## config.mk

```make
export PLATFORM = ihp-sg13g2
export DESIGN_NAME = fifo_uart_tx
export DESIGN_NICKNAME = d
export VERILOG_FILES = /design/src/rtl/uart_pkg.sv /design/src/rtl/uart_baud_cnt.sv /design/src/rtl/fifo_uart_tx.sv
export SDC_FILE = /design/constraint.sdc
export NUM_CORES = 1
export LEC_CHECK = 0
export BUFFER_PORTS_ARGS = -buffer_cell sg13g2_buf_4
export CORE_MARGIN = 20
export CORE_UTILIZATION = 37
export DETAILED_ROUTE_END_ITERATION = 10
export GPL_TIMING_DRIVEN = 0
export PLACE_DENSITY_LB_ADDON = 0.08
export SLEW_MARGIN = 15
export SYNTH_ARGS = -nofsm -noshare
export SYNTH_HDL_FRONTEND = slang
export SYNTH_HIERARCHICAL = 1
export SYNTH_SLANG_ARGS = --single-unit
export TNS_END_PERCENT = 20
```

## constraint.sdc

```tcl
create_clock -name clk -period 1.8 [get_ports clk]
set_clock_uncertainty 0.2 [all_clocks]
set_input_delay 0.18 -clock clk [delete_from_list [all_inputs] [get_ports clk]]
set_output_delay 0.18 -clock clk [all_outputs]
set_load 0.02 [all_outputs]
```

## src/rtl/uart_pkg.sv

```systemverilog
// ============================================================================
// Module      : uart_pkg
// Description : Shared types and helpers for the FIFO-draining UART transmitter.
// Revision    : 1.0 - initial release
// ============================================================================
`default_nettype none

package uart_pkg;

    typedef enum logic [1:0] {
        IDLE  = 2'd0,
        START = 2'd1,
        DATA  = 2'd2,
        STOP  = 2'd3
    } tx_state_t;

    localparam logic c_IDLE_LEVEL = 1'b1;

    function automatic int baud_cnt_width(input int clks_per_bit);
        return (clks_per_bit <= 2) ? 1 : $clog2(clks_per_bit);
    endfunction

endpackage

`default_nettype wire

```

## src/rtl/uart_baud_cnt.sv

```systemverilog
// ============================================================================
// Module      : uart_baud_cnt
// Description : Bit-period counter; bit_tick marks the last cycle of each bit.
// Revision    : 1.0 - initial release
// ============================================================================
`default_nettype none

module uart_baud_cnt
    import uart_pkg::*;
#(
    parameter int CLKS_PER_BIT = 16
) (
    input  logic clk,
    input  logic reset,
    input  logic clear,
    output logic bit_tick
);

    localparam int c_W = baud_cnt_width(CLKS_PER_BIT);
    localparam logic [c_W-1:0] c_LAST = c_W'(CLKS_PER_BIT - 1);

    logic [c_W-1:0] r_cnt;

    always_ff @(posedge clk) begin
        if (reset || clear) begin
            r_cnt <= '0;
        end else if (r_cnt == c_LAST) begin
            r_cnt <= '0;
        end else begin
            r_cnt <= r_cnt + 1'b1;
        end
    end

    assign bit_tick = (r_cnt == c_LAST);

endmodule

`default_nettype wire

```

## src/rtl/fifo_uart_tx.sv

```systemverilog
// ============================================================================
// Module      : fifo_uart_tx
// Description : Pops bytes from a FWFT FIFO and serializes them as UART frames.
// Revision    : 1.0 - initial release
// ============================================================================
`default_nettype none

module fifo_uart_tx
    import uart_pkg::*;
#(
    parameter int DATA_WIDTH   = 8,
    parameter int CLKS_PER_BIT = 16,
    parameter int STOP_BITS    = 1
) (
    input  logic                  clk,
    input  logic                  reset,
    input  logic                  en,
    input  logic                  empty,
    input  logic [DATA_WIDTH-1:0] read_data,
    output logic                  rd,
    output logic                  tx,
    output logic                  busy,
    output logic                  frame_done
);

    localparam int c_BIT_W  = $clog2(DATA_WIDTH) + 1;
    localparam int c_STOP_W = $clog2(STOP_BITS) + 1;
    localparam logic [c_BIT_W-1:0]  c_BIT_LAST  = c_BIT_W'(DATA_WIDTH - 1);
    localparam logic [c_STOP_W-1:0] c_STOP_LAST = c_STOP_W'(STOP_BITS - 1);

    tx_state_t               r_state;
    tx_state_t               w_state_next;
    logic [DATA_WIDTH-1:0]   r_shift;
    logic [DATA_WIDTH-1:0]   w_shift_next;
    logic [c_BIT_W-1:0]      r_bit_cnt;
    logic [c_BIT_W-1:0]      w_bit_cnt_next;
    logic [c_STOP_W-1:0]     r_stop_cnt;
    logic [c_STOP_W-1:0]     w_stop_cnt_next;
    logic                    r_tx;
    logic                    w_tx_next;
    logic                    r_busy;
    logic                    w_bit_tick;
    logic                    w_baud_clear;
    logic                    w_stop_last;

    // Baud counter is held at zero while idle so a pop always starts a full start bit.
    assign w_baud_clear = (r_state == IDLE);

    uart_baud_cnt #(
        .CLKS_PER_BIT (CLKS_PER_BIT)
    ) u_baud_cnt (
        .clk      (clk),
        .reset    (reset),
        .clear    (w_baud_clear),
        .bit_tick (w_bit_tick)
    );

    assign w_stop_last = (r_state == STOP) && w_bit_tick && (r_stop_cnt == c_STOP_LAST);
    assign rd          = en && !empty && !reset && ((r_state == IDLE) || w_stop_last);

    always_comb begin
        w_state_next    = r_state;
        w_shift_next    = r_shift;
        w_bit_cnt_next  = r_bit_cnt;
        w_stop_cnt_next = r_stop_cnt;
        case (r_state)
            IDLE: begin
                if (rd) begin
                    w_state_next = START;
                    w_shift_next = read_data;
                end
            end
            START: begin
                if (w_bit_tick) begin
                    w_state_next   = DATA;
                    w_bit_cnt_next = '0;
                end
            end
            DATA: begin
                if (w_bit_tick) begin
                    w_shift_next = {1'b0, r_shift[DATA_WIDTH-1:1]};
                    if (r_bit_cnt == c_BIT_LAST) begin
                        w_state_next    = STOP;
                        w_bit_cnt_next  = '0;
                        w_stop_cnt_next = '0;
                    end else begin
                        w_bit_cnt_next = r_bit_cnt + 1'b1;
                    end
                end
            end
            STOP: begin
                if (w_bit_tick) begin
                    if (r_stop_cnt == c_STOP_LAST) begin
                        w_stop_cnt_next = '0;
                        // Back-to-back pop skips IDLE so there is no gap between frames.
                        if (rd) begin
                            w_state_next = START;
                            w_shift_next = read_data;
                        end else begin
                            w_state_next = IDLE;
                        end
                    end else begin
                        w_stop_cnt_next = r_stop_cnt + 1'b1;
                    end
                end
            end
            default: begin
                w_state_next = IDLE;
            end
        endcase
    end

    // The line level is registered from the next state so tx lines up with the FSM.
    always_comb begin
        w_tx_next = c_IDLE_LEVEL;
        case (w_state_next)
            START:   w_tx_next = 1'b0;
            DATA:    w_tx_next = w_shift_next[0];
            default: w_tx_next = c_IDLE_LEVEL;
        endcase
    end

    always_ff @(posedge clk) begin
        if (reset) begin
            r_state    <= IDLE;
            r_shift    <= '0;
            r_bit_cnt  <= '0;
            r_stop_cnt <= '0;
            r_tx       <= c_IDLE_LEVEL;
            r_busy     <= 1'b0;
        end else begin
            r_state    <= w_state_next;
            r_shift    <= w_shift_next;
            r_bit_cnt  <= w_bit_cnt_next;
            r_stop_cnt <= w_stop_cnt_next;
            r_tx       <= w_tx_next;
            r_busy     <= (w_state_next != IDLE);
        end
    end

    assign tx         = r_tx;
    assign busy       = r_busy;
    assign frame_done = w_stop_last;

endmodule

`default_nettype wire

```

# Word-level counts from Yosys, hierarchy flattened
# Index checks and enable logic that the tools add are counted.
# word_totals
word_cells,65
reg_bits,21
in_bits,12
out_inout_bits,4
# op_classes
mux,23
n_reduce_logical,18
n_bitwise,1
n_eq_ne,12
n_addsub,3
# op_table
operator,count
$mux 8,4
$pmux 8 s3,1
$mux 2,6
$mux 4,3
$ne 2x2->1 const B,5
$add 4x1->4 const B,2
$pmux 2 s4,1
$pmux 4 s2,1
$reduce_and 4->1,2
$eq 2x2->1 const B,3
$reduce_bool 2->1,3
$logic_and 1x1->1,5
$mux 1,5
$eq 2x1->1 const B,2
$eq 4x3->1 const B,1
$eq 4x4->1 const B,1
$pmux 1 s2,2
$reduce_and 3->1,1
$reduce_bool 3->1,1
$logic_not 1->1,2
$logic_not 2->1,1
$logic_or 1x1->1,2
$reduce_or 2->1,1
$add 1x1->1 const B,1
$not 1->1,1

# Longest topological paths before layout
# logic_depth
depth_word,11
depth_mapped,7
mapped_depth_nobuf,7

# By module
# The synthesis kept the hierarchy.
# by_module_without_submodules
module,cells_each,area_each_um2,seq_area_each_um2,instances
fifo_uart_tx,114,1703.3,783.8,1
uart_baud_cnt,16,319.3,196.0,1

# Worst setup path after synthesis
# OpenSTA, ideal clock, no wires.
# synth_path
kind,flip-flop to flip-flop
start,register u_baud_cnt.r_cnt[0]
end,register r_shift[0]
setup_slack_ns,0.428
synth_period_minus_slack_ns,1.372
n_path_buf,0
stages_incl_launch_ff,8
t_arrival_ns,1.046
setup_time_ns,0.126
t_required_ns,1.474
path_cell_list,dfrbpq_1 > nand3_1 > nor2_1 > and2_1 > a21oi_1 > nor2_2 > a22oi_1 > a21oi_1
# synth_between
elab_chain_cells,9
word_cells_on_any_way,10
cone_classes,1 x eq/ne; 5 x mux; 4 x reduce/logical
# synth_rtl
item,line_no,source
"start, declared",uart_baud_cnt.sv:22,logic [c_W-1:0] r_cnt;
"start signal, assigned",uart_baud_cnt.sv:30,r_cnt <= r_cnt + 1'b1;
$eq 4x4->1 (*),uart_baud_cnt.sv:34,assign bit_tick = (r_cnt == c_LAST);
net w_bit_tick,fifo_uart_tx.sv:42,logic w_bit_tick;
$logic_and 1x1->1 (*) (2 in a row),fifo_uart_tx.sv:58,assign w_stop_last = (r_state == STOP) && w_bit_tick && (r_stop_cnt == c_STOP_LAST);
$logic_or 1x1->1 (*),fifo_uart_tx.sv:59,assign rd = en && !empty && !reset && ((r_state == IDLE) || w_stop_last);
$logic_and 1x1->1 (*),fifo_uart_tx.sv:59,
net rd,fifo_uart_tx.sv:20,"output logic rd,"
$mux 8 (*),"fifo_uart_tx.sv:68, fifo_uart_tx.sv:96",
$mux 8,fifo_uart_tx.sv:93,if (r_stop_cnt == c_STOP_LAST) begin
$mux 8,fifo_uart_tx.sv:92,if (w_bit_tick) begin
$pmux 8 s3 (*),fifo_uart_tx.sv:66,case (r_state)
"end signal, assigned",fifo_uart_tx.sv:133,r_shift <= w_shift_next;
"end, declared",fifo_uart_tx.sv:33,logic [DATA_WIDTH-1:0] r_shift;
# The timed path passes the listed nets; every way through them passes the cells marked *. The select of a mux whose other input is x is not followed.
# A chain may end at the register's enable or synchronous reset.

# Worst setup path in the final report
# layout_path
start,register u_baud_cnt.r_cnt[0]
end,output rd
# layout_between
elab_chain_cells,5
# layout_rtl
item,line_no
$eq 4x4->1,uart_baud_cnt.sv:34
net w_bit_tick,fifo_uart_tx.sv:42
$logic_and 1x1->1 (2 in a row),fifo_uart_tx.sv:58
$logic_or 1x1->1,fifo_uart_tx.sv:59
$logic_and 1x1->1,fifo_uart_tx.sv:59
"end, declared",fifo_uart_tx.sv:20
# The timed path passes the listed nets, and every way through them passes these cells.

==> key figures <==
Detailed routing
  – Avg WL per Cell: 21.2 µm
  – Initial detailed-routing violation count: 53
  – DRT Wirelength: 3.77 mm
  – Post-route ant nets: 0
  – Via count: 1001
  – Drt drc: 0
  – Vias/cell: 5.62
  – Number of detailed-route iterations in the first pass: 4

Clock network
  – CTS buffer count: 5
  – CTS tree: done
  – Clock tree sinks: 20
  – Max Buffers Root-to-Sink: 2
  – Worst-skew pair later-pin latency: 190 ps
  – CTS Root Cell: buf_4
  – H-tree Lvls: 2
  – Clock Pin Slew Worst Setup and Hold Paths: 40 ps

Synthesis
  – Mapped Cells: 130
  – Sequential cell area fraction in the yosys report: 48.4%
  – Top cells by area, synth: dfrbpq_1, nor2_1, a22oi_1, nand2_1, a21oi_1
  – Flops & latches, synth: 20
  – Top cell type's share of synthesized area: 48.4%
  – Synth top cells by count: dfrbpq_1, nor2_1, nand2_1
  – Dominant synthesized flop cell: dfrbpq_1
  – Leading area contributor after synthesis: dfrbpq_1
  – Avg Inst Size Synth: 15.6 µm²
  – Count leader, synth: dfrbpq_1
  – Yosys warnings: 4
  – Post-synth cell types: 28
  – Syn Std Cell Area: 2020 µm²

STA
  – Max-slew violations: 0
  – Fin. Hold Viols: 0
  – Min Clock Period, post-route: 1710 ps
  – Max_slew headroom: 88.9%
  – Period utilisation layout: 94.7%
  – Max-fanout violation count: 0
  – Setup violators final: 0
  – Highest Clock Rate: 586 MHz
  – Final TNS setup: 0 ps
  – Worst-margin pin slew: 278 ps

Setup path
  – CP max FO: 6
  – CP required: 1420 ps
  – Most frequent CP cell: nor2_2
  – Max stage delay on crit path: 230 ps
  – Worst setup path category: flop to output pin
  – Crit start category: flop
  – CP Capture Type: output pin
  – CP max-delay cell: dfrbpq_1
  – Arrival @ worst endpoint: 1330 ps
  – Cells along the critical path: nand3_1 > nor2_2 > and2_1 > a21oi_1 > nor2_2 > buf_4

Global routing
  – Metal4 usage: 0%
  – Antenna violations before repair: 0
  – Metal3 Use GR: 6.53%
  – Most Crowded Layer GR: Metal2
  – Metal2 usage: 11.1%
  – Vias in the first global route: 973
  – First-pass GRT wire length: 5.95 mm
  – Largest net degree at the start of global routing: 9
  – GRT Util Overall: 4.26%
  – GRT overflow: 0

Placed design
  – Gpl congestion: 0.457
  – DPL Wire Length: 2.85 mm
  – Post-Place Cell Area: 2400 µm²
  – PortBufs: 15

Power and ir drop
  – Maximum vdd drop: 1.63 mV
  – Static leakage: 163 nW
  – Clock power share: 23.0%
  – P_sw: 0.144 mW
  – P_int: 0.754 mW
  – Comb power frac: 7.9%
  – Net Sw Frac: 16.1%
  – Pwr dens: 355 nW/µm²
  – Seq pwr share: 69.2%

Layout
  – Final core utilization: 50.6%
  – Syn-to-layout area delta: 25.0%
  – Share of layout cells above drive strength 1: 15.7%
  – # nets final: 192
  – Ant diodes: 0
  – Final Instance Area: 2530 µm²

Floorplanning
  – Site row count: 18
  – I/O pins: 16
  – Initial Utilization: 40.5%
  – Full die area: 13000 µm²
  – Core Area: 5000 µm²
  – # Taps: 0
  – Die Span X: 114 µm
  – Die Height: 114 µm

Worst hold path
  – Worst hold path type: primary input to flop

Run status
  – Status: finished, final reports clean

Run
  – Max Cap Viol: 0
==> state kept, by name (all words and copies together), names as in the netlist <==
register	cells
r_shift	8
r_state	2
busy	1
tx	1
u_baud_cnt/r_cnt	4
r_bit_cnt	4
==> path summary, 6_finish.rpt <==
check                                         start      endpoint  slack [ps]  depth (start not counted)
worst max-delay path            u_baud_cnt/r_cnt[0]            rd          90                          6
worst min register to register         r_bit_cnt[3]  r_bit_cnt[3]          90                          2
worst max register to register  u_baud_cnt/r_cnt[0]    r_shift[2]         170                          8
worst min-delay path                   read_data[1]    r_shift[1]          10                          3
==> layout make-up <==
cell class,count,area (µm²)
plain buffers,7,92.5
fillers,304,2470
flip-flops and latches,20,980
clock buffers,5,72.6
repair buffers,25,299
inverters,6,32.7
tie cells,20,145
multi-input cells,95,907
==> critical path, delay by kind of cell, from the launching register on <==
kind / cells / cell delay (ps)
DFF: 1 / 230
buffers and inverters: 1 / 140
AOI/OAI and AO/OA: 1 / 130
and+or+nand+nor: 4 / 640
==> cells in the final DEF (no fill, tap or decap) <==
cell type      instances
dlygate4sd3_1          1
nor2b_1                2
nor3_2                 1
xor2_1                 1
o21ai_1                9
nand3_1                2
inv_1                  6
nor4_1                 1
a221oi_1               2
dfrbpq_1              20
nor2_1                14
nand4_1                1
nand2_1               14
a22oi_1               10
nand2b_1               2
nor3_1                 8
nand2b_2               1
tiehi                 20
nor2_2                 2
a21oi_1               11
or2_1                  3
buf_8                  2
buf_2                  1
nand3b_1               3
mux2_1                 1
buf_4                 21
buf_1                 12
and2_1                 3
xnor2_1                4
==> logic make-up (layout without fill, tap and decap cells) <==
| kind of cell | Yosys count | after routing | synth area share [%] |
|---|---|---|---|
| and+or+nand+nor | 57 | 57 | 24.4 |
| AOI/OAI and AO/OA | 32 | 32 | 15.8 |
| DFF | 20 | 20 | 48.4 |
| xor gates and xnor gates | 5 | 5 | 3.59 |
| buffers and inverters | 13 | 43 | 6.19 |
| other | 2 | 20 | 0.718 |
| muxes | 1 | 1 | 0.897 |
==> metrics by stage <==
step / std cells / hold slack (ps) / power, mW / worst slack (ps)
floorplan: 148 / 36.3 / 0.667 / 428
global placement: 163 / 78.2 / 0.694 / 227
detailed placement: 167 / 80.0 / 0.696 / 155
CTS: 173 / 0.872 / 0.905 / 16.6
global route: 178 / 6.15 / 0.932 / -0.232
finish: 178 / 13.4 / 0.898 / 94.9
==> power groups by stage <==
stage | sequential [mW] | combinational, mW | clock (mW)
global placement | 0.628 | 0.0655 | 0
floorplan | 0.628 | 0.0385 | 0
global route | 0.621 | 0.0780 | 0.233
detailed placement | 0.629 | 0.0672 | 0
CTS | 0.621 | 0.0689 | 0.215
finish | 0.621 | 0.0706 | 0.206
==> per-layer routing <==
| layer | vias up | routed length, µm |
|---|---|---|
| Metal5 | - | 0 |
| Metal4 | 0 | 74 |
| Metal3 | 19 | 1530 |
| Metal2 | 440 | 2170 |
| Metal1 | 542 | - |
==> what timing repair did <==
item | 4_1_cts | 5_1_grt
hold endpoints to repair | 4 | 0
hold buffers | 1 | 0
gates cloned | 0 | 0
pin swaps | 0 | 1
endpoints found under the setup margin | 1 | 1
setup buffers | 0 | 5
resized for setup | 1 | 0
No activity file was read; power rests on OpenSTA's default activity.
